[config.mk]
export PLATFORM = ihp-sg13g2
export DESIGN_NAME = multicycle_control
export DESIGN_NICKNAME = d
export VERILOG_FILES = /design/src/rtl/multicycle_control.sv
export SDC_FILE = /design/constraint.sdc
export NUM_CORES = 1
export LEC_CHECK = 0
export BUFFER_PORTS_ARGS = -buffer_cell sg13g2_buf_2
export CAP_MARGIN = 10
export CORE_ASPECT_RATIO = 1.75
export CORE_MARGIN = 17
export CORE_UTILIZATION = 48
export DETAILED_ROUTE_END_ITERATION = 16
export PLACE_DENSITY = 0.77
export SKIP_LAST_GASP = 1
export SLEW_MARGIN = 20
export SYNTH_ARGS = -nofsm -noshare
export SYNTH_HDL_FRONTEND = slang
export SYNTH_SLANG_ARGS = --single-unit
[constraint.sdc]
create_clock -name clk -period 1.34 [get_ports clk]
set_clock_uncertainty 0.05 [all_clocks]
set_input_delay 0.067 -clock clk [delete_from_list [all_inputs] [get_ports clk]]
set_output_delay 0.067 -clock clk [all_outputs]
set_load 0.1 [all_outputs]
[src/rtl/multicycle_control.sv]
// rtl/multicycle_control.sv - main control FSM of the 32-bit multicycle processor
module multicycle_control #(
  parameter logic [5:0] OPC_RTYPE = 6'h00,
  parameter logic [5:0] OPC_LW    = 6'h23,
  parameter logic [5:0] OPC_SW    = 6'h2B,
  parameter logic [5:0] OPC_BEQ   = 6'h04,
  parameter logic [5:0] OPC_J     = 6'h02,
  parameter logic [5:0] OPC_ADDI  = 6'h08
) (
  input  logic        clk,
  input  logic        rst_n,
  input  logic [5:0]  opcode,
  input  logic        mem_ready,
  output logic        pc_write,
  output logic        pc_write_cond,
  output logic        i_or_d,
  output logic        mem_read,
  output logic        mem_write,
  output logic        ir_write,
  output logic        mem_to_reg,
  output logic        reg_dst,
  output logic        reg_write,
  output logic        alu_src_a,
  output logic [1:0]  alu_src_b,
  output logic [1:0]  alu_op,
  output logic [1:0]  pc_source,
  output logic        illegal_op,
  output logic [31:0] instr_count,
  output logic [3:0]  state
);

  typedef enum logic [3:0] {
    S_IDLE      = 4'd0,
    S_FETCH     = 4'd1,
    S_DECODE    = 4'd2,
    S_MEM_ADDR  = 4'd3,
    S_MEM_READ  = 4'd4,
    S_MEM_WB    = 4'd5,
    S_MEM_WRITE = 4'd6,
    S_EXECUTE   = 4'd7,
    S_R_WB      = 4'd8,
    S_BRANCH    = 4'd9,
    S_JUMP      = 4'd10,
    S_ADDI_EXEC = 4'd11,
    S_ADDI_WB   = 4'd12
  } state_t;

  // Moore part of the control word; ir_write and the FETCH pc_write are added combinationally
  typedef struct packed {
    logic       pc_write;
    logic       pc_write_cond;
    logic       i_or_d;
    logic       mem_read;
    logic       mem_write;
    logic       mem_to_reg;
    logic       reg_dst;
    logic       reg_write;
    logic       alu_src_a;
    logic [1:0] alu_src_b;
    logic [1:0] alu_op;
    logic [1:0] pc_source;
  } ctrl_t;

  state_t state_q;
  state_t state_d;
  ctrl_t  ctrl_q;
  logic   illegal_set;
  logic   retire;

  function automatic ctrl_t decode(input state_t s);
    ctrl_t c;
    c = '0;
    case (s)
      S_FETCH: begin
        c.mem_read  = 1'b1;
        c.alu_src_b = 2'b01;
      end
      S_DECODE: c.alu_src_b = 2'b11;
      S_MEM_ADDR, S_ADDI_EXEC: begin
        c.alu_src_a = 1'b1;
        c.alu_src_b = 2'b10;
      end
      S_MEM_READ: begin
        c.mem_read = 1'b1;
        c.i_or_d   = 1'b1;
      end
      S_MEM_WB: begin
        c.mem_to_reg = 1'b1;
        c.reg_write  = 1'b1;
      end
      S_MEM_WRITE: begin
        c.mem_write = 1'b1;
        c.i_or_d    = 1'b1;
      end
      S_EXECUTE: begin
        c.alu_src_a = 1'b1;
        c.alu_op    = 2'b10;
      end
      S_R_WB: begin
        c.reg_dst   = 1'b1;
        c.reg_write = 1'b1;
      end
      S_BRANCH: begin
        c.alu_src_a     = 1'b1;
        c.alu_op        = 2'b01;
        c.pc_write_cond = 1'b1;
        c.pc_source     = 2'b01;
      end
      S_JUMP: begin
        c.pc_write  = 1'b1;
        c.pc_source = 2'b10;
      end
      S_ADDI_WB: c.reg_write = 1'b1;
      default: c = '0;
    endcase
    return c;
  endfunction

  // Next-state selection, plus the retire and illegal-opcode events of this cycle
  always_comb begin
    state_d     = state_q;
    illegal_set = 1'b0;
    retire      = 1'b0;
    case (state_q)
      S_IDLE:  state_d = S_FETCH;
      S_FETCH: if (mem_ready) state_d = S_DECODE;
      S_DECODE: begin
        if (opcode == OPC_LW || opcode == OPC_SW) state_d = S_MEM_ADDR;
        else if (opcode == OPC_RTYPE)             state_d = S_EXECUTE;
        else if (opcode == OPC_BEQ)               state_d = S_BRANCH;
        else if (opcode == OPC_J)                 state_d = S_JUMP;
        else if (opcode == OPC_ADDI)              state_d = S_ADDI_EXEC;
        else begin
          illegal_set = 1'b1;
          state_d     = S_FETCH;
        end
      end
      S_MEM_ADDR: state_d = (opcode == OPC_SW) ? S_MEM_WRITE : S_MEM_READ;
      S_MEM_READ: if (mem_ready) state_d = S_MEM_WB;
      S_MEM_WRITE: begin
        if (mem_ready) begin
          state_d = S_FETCH;
          retire  = 1'b1;
        end
      end
      S_EXECUTE:   state_d = S_R_WB;
      S_ADDI_EXEC: state_d = S_ADDI_WB;
      S_MEM_WB, S_R_WB, S_BRANCH, S_JUMP, S_ADDI_WB: begin
        state_d = S_FETCH;
        retire  = 1'b1;
      end
      default: state_d = S_FETCH;
    endcase
  end

  // State, registered control word, sticky illegal flag and retire counter
  always_ff @(posedge clk or negedge rst_n) begin
    if (!rst_n) begin
      state_q     <= S_IDLE;
      ctrl_q      <= '0;
      illegal_op  <= 1'b0;
      instr_count <= 32'd0;
    end else begin
      state_q <= state_d;
      ctrl_q  <= decode(state_d);
      if (illegal_set) illegal_op <= 1'b1;
      if (retire) instr_count <= instr_count + 32'd1;
    end
  end

  assign ir_write      = (state_q == S_FETCH) && mem_ready;
  assign pc_write      = ctrl_q.pc_write | ir_write;
  assign pc_write_cond = ctrl_q.pc_write_cond;
  assign i_or_d        = ctrl_q.i_or_d;
  assign mem_read      = ctrl_q.mem_read;
  assign mem_write     = ctrl_q.mem_write;
  assign mem_to_reg    = ctrl_q.mem_to_reg;
  assign reg_dst       = ctrl_q.reg_dst;
  assign reg_write     = ctrl_q.reg_write;
  assign alu_src_a     = ctrl_q.alu_src_a;
  assign alu_src_b     = ctrl_q.alu_src_b;
  assign alu_op        = ctrl_q.alu_op;
  assign pc_source     = ctrl_q.pc_source;
  assign state         = state_q;

endmodule

-- Yosys cells after proc, flatten, opt, wreduce, memory -nomap -nowiden
Index checks and enable logic that the tools add are counted.
- register bits: 52
- bits in latches: 0
- RAM bits: 0
- ROM bits: 0
- input port bits: 9
- output and inout bits: 53
- memories: 0
- $add $sub $neg: 1
- multipliers: 0
- divide/modulo/power cells: 0
- magnitude comparators: 0
- equal/unequal tests: 29
- shifts and indexed selects: 0
- muxes and demuxes: 30
- bitwise gates (word level): 1
- reduce and logical (&&, ||, !) cells: 9
- operators with widths (cell ; number):
    equality test 4 bit, second input constant ; 10
    adder 32 x 1 -> 32 bit, second input constant ; 1
    equality test 4 x 3 -> 1 bit, second input constant ; 8
    two-way mux 4 bit ; 8
    one-hot mux 4 bit (7 select lines) ; 1
    equality test 4 x 2 -> 1 bit, second input constant ; 4
    two-way mux 1 bit ; 16
    equality test 6 bit, second input constant ; 2
    equality test 4 x 1 -> 1 bit, second input constant ; 2
    one-hot mux 2 bit (2 select lines) ; 2
    equality test 6 x 2 -> 1 bit, second input constant ; 1
    equality test 6 x 3 -> 1 bit, second input constant ; 1
    equality test 6 x 4 -> 1 bit, second input constant ; 1
    zero test 6 bit ; 1
    one-hot mux 2 bit (3 select lines) ; 1
    OR reduction 2 bit ; 3
    OR reduction 5 bit ; 1
    OR reduction 4 bit ; 1
    OR reduction 3 bit ; 1
    two-way mux 2 bit ; 1
    one-hot mux 1 bit (2 select lines) ; 1
    logical AND 1 bit ; 1
    logical OR 1 bit ; 1
    OR 1 bit ; 1

-- Longest topological paths before layout
- depth after elaboration: 10
- gate-level depth with buffers: 8

-- Worst setup path after synthesis
No wires, ideal clock.
- kind: register to register
- start: register state_q[1], in the netlist state[1]
- end: register ctrl_q, in the netlist alu_src_b[0]
- arrival: 1.660 ns
- required time: 1.159 ns
- path slack: -0.501 ns
- stages on the path, launching flop included: 8
- path buffers: 1
- clock period less this slack: 1.841 ns
- path through: dfrbpq_1 -> buf_1 -> inv_1 -> nand4_1 -> inv_1 -> a221oi_1 -> nand3_1 -> o21ai_1
- longest elaborated chain between the ends: 5
- elaborated cells between the ends (all ways): 17
- classes of those cells: eq/ne (11); mux (5); reduce/logical (1)
- ends and longest elaborated chain (what ; line ; source):
    from (decl) ; 64 ; state_t state_q;
    from (signal assigned) ; 164 ; state_q <= state_d;
    equality test 4 bit, or another cell as far along ; 124 ; case (state_q)
    one-hot mux 4 bit (7 select lines) (*) ; 124 ;
    equality test 4 x 2 -> 1 bit / equality test 4 bit (equally long branches) ; 73 ; case (s)
    OR reduction 2 bit ; 73 ;
    one-hot mux 2 bit (3 select lines) (*) ; 73 ;
    to (signal assigned) ; 165 ; ctrl_q <= decode(state_d);
    to (decl) ; 66 ; ctrl_t ctrl_q;
Every way passes the cells marked *; elsewhere a longest branch is shown, timed or not.
A chain may end at the register's enable or synchronous reset.

-- Worst setup path after layout
- start: register instr_count[11]
- end: register instr_count[31]
- longest elaborated chain between the ends: 1
- ends and longest elaborated chain (what ; line ; source):
    from (decl) ; 28 ; output logic [31:0] instr_count,
    from (signal assigned) ; 167 ; if (retire) instr_count <= instr_count + 32'd1;
    adder 32 x 1 -> 32 bit ; 167 ;
No other way between the ends.

==> impl_metrics.ini <==
[run_status]
status = complete, no violations

[placed_design]
place_hpwl_um = 6550
portBuffers = 61
place.gp.congestion = 0.508

[logic_synthesis]
synth_seq_cells = 49
synthXorXnorAreaFrac = 0.109
synthTopCellsByArea = dfrbpq_1 (56%), xnor2_1 (6.5%), xor2_1 (4.4%)
synthSimpleGateAreaFrac = 0.225
syn_area_per_cell_um2 = 18.2
synth_compound_area_frac = 0.0612
synthCells = 234
yosysTopAreaCellShare = 0.563
synth_area_mm2 = 0.00427
synth-warning-count = 1
synth_mux_area_frac = 0
synth_comb_area_leader = simple AND/OR/NAND/NOR gates
synthFlopType = dfrbpq_1
synth_seq_area_share = 0.563
synth_area_leader_cell = dfrbpq_1
ys_types = 27
synth_nets = 243

[power]
seqPwrFrac = 0.511
clkPwrFrac = 0.127
power.total_mw = 4.60
combPwrFrac = 0.361
p_int_mw = 2.93
power_leakage_nw = 226
p_sw_mw = 1.67
p_sw_frac = 0.363
peakVddDrop_mv = 9.33
power.density_mw_per_mm2 = 853

[timing]
rsz0062_at_grt = yes
slew_headroom = 0.906
final-max-slew-violation-count = 0
period_needed_ps = 1290
drv_fanout = 0
fmax_ghz = 0.777
finalSetupViolCount = 0
worst_pin_slew_ps = 237
fin_crit_sh = 0.961
hold_violations = 0

[drt]
wl_per_cell_um = 24.1
metal4WireLength_um = 257
vias = 1959
drc = 0
metal3RoutedLength_um = 2900
drt_iter0_markers = 151
avgViaCountPerCell = 5.66
drt-total-wl_um = 8340
routedLengthmetal2_um = 5180
ant_nets = 0
drt_pass1_iterations = 4

[layout]
syn_to_final_growth_pct = 26.4
largest_register_ffs = 32
layout.nets = 350
postLayoutCoreUtil = 0.632
antenna_cells = 0
regMostFlops = instr_count
mostFrequentLayoutCell = buf_2
fill_cells = 447
layout_common_cells = buf_2 (65), buf_1 (32), dfrbpq_2 (25)
drive_gt1_frac = 0.341

[job]
maxCapViolCount = 0

[floorplan]
well_tap_count = 0
die_area_mm2 = 0.0167
fp-row-count = 32
die_w_um = 105
initial_utilization = 0.500
die_y_um = 159
core_area_mm2 = 0.00853
pin_count = 62

[setup_path]
crit_end = instr_count[31]
critPathArrivalTime_ps = 1350
critPathKind = flop to flop
cp_max_fo = 6
critPathSlowestCell = dfrbpq_2
start_kind = flop
path_buf_inv = 1
path_cells = nand3_1 > nor4_2 > nand4_1 > buf_4 > nor4_1 > xor2_1
regToRegSetupSlack_ps = 50
critical_path_depth = 6
crit_family = simple AND/OR/NAND/NOR gates
timing.rr.end = instr_count[31]
reg2regPathDepth = 6
cp-end-kind = flop
critPathLaunch = instr_count[11]
slowest_delay_ps = 210
r2r_start = instr_count[11]
cp.required_ps = 1400

[global_routing]
grt_use_total = 0.0714
grt_max_degree = 9
grt_pass1_wl_um = 13000
grt_pass1_vias = 1992
overflow = 0
antenna_found_initial = 0

[worst_hold_path]
hold_path.class = input pin to flop

[clock_tree]
clock_path_buffers = 2
h-tree-depth = 3
numCtsBuffers = 9
cts_sinks = 49
cts_tree = done
clkTransAtPathRegs_ps = 50
clkLatencyLatePin_ps = 240
root_buffer = buf_4
metal layers:
metal   vias up  GRT usage  part of all wire
Metal3       39     0.0861              0.35
Metal1     1058          -                 -
Metal5        -          0                 0
Metal2      862      0.210              0.62
Metal4        0    0.00194             0.031
cells by family (layout without fill, tap and decap cells):
group                  after synthesis  count (layout)
flip-flops                          49              49
buffers and inverters               24             136
AO/OA/AOI/OAI                       26              26
AND/OR/NAND/NOR                    103             103
XOR/XNOR                            32              32
power by group through the flow:
stage	Sequential (mW)	Clock, mW	Combinational [mW]
detailed placement	2.38	0	1.59
global placement	2.38	0	1.58
CTS	2.36	0.593	1.61
global route	2.37	0.649	1.76
floorplan	3.07	0	0.614
finish	2.35	0.584	1.66
cells in the mapped netlist, drive strengths merged, types with 2 or more instances:
master and number:
a21oi 10, nand4 15, nor2 22, and4 4
nor2b 4, dfrbpq 49, inv 14, nand2b 5
and2 3, nor3 10, nand2 17, a22oi 2
buf 10, xnor2 19, a221oi 2, nand3 13
o21ai 9, a21o 3, and3 5, nor4 3
xor2 13
worst register-to-register path: cells and delay by family (launching register included):
kind | cells | stage delay (ps)
and+or+nand+nor | 4 | 630
buffers and inverters | 1 | 130
xor gates and xnor gates | 1 | 140
DFF | 1 | 210
worst min-delay path by stage:
stage,start,endpoint,cells after the start
floorplan,opcode[1],alu_op[1],1
global placement,instr_count[31],instr_count[31],1
finish,opcode[4],mem_write,4
CTS,opcode[4],mem_write,4
global route,opcode[4],mem_write,4
detailed placement,opcode[1],alu_op[1],2
cell type report:
type,instances,area (um2),share of cell area
Multi-Input combinational cell,161,1740,0.322
Timing Repair Buffer,106,958,0.178
Clock inverter,7,38.1,0.00707
Clock buffer,9,131,0.0242
Inverter,14,81.6,0.0151
Sequential cell,49,2450,0.454
per-stage QoR:
step                      instances  setup slack (ps)  hold slack, ps  instance area, um2  setup TNS [ps]
after floorplan                 234             -82.3            84.2                4420            -842
after global placement          315              81.6             217                5040               0
after detailed placement        315              58.6             217                5040               0
after CTS                       335              25.4            57.7                5270               0
after global routing            346             -60.4            65.4                5390           -99.0
final                           346              52.7            70.9                5390               0
timing repair:
item / CTS / global route
setup buffers: 1 / 11
hold endpoints to repair: 4 / 0
hold buffers: 3 / 0
endpoints found under the setup margin: 1 / 23
gates resized for setup: 1 / 9
pin swaps: 1 / 7
Note: power is estimated with default switching activity, not from simulation.
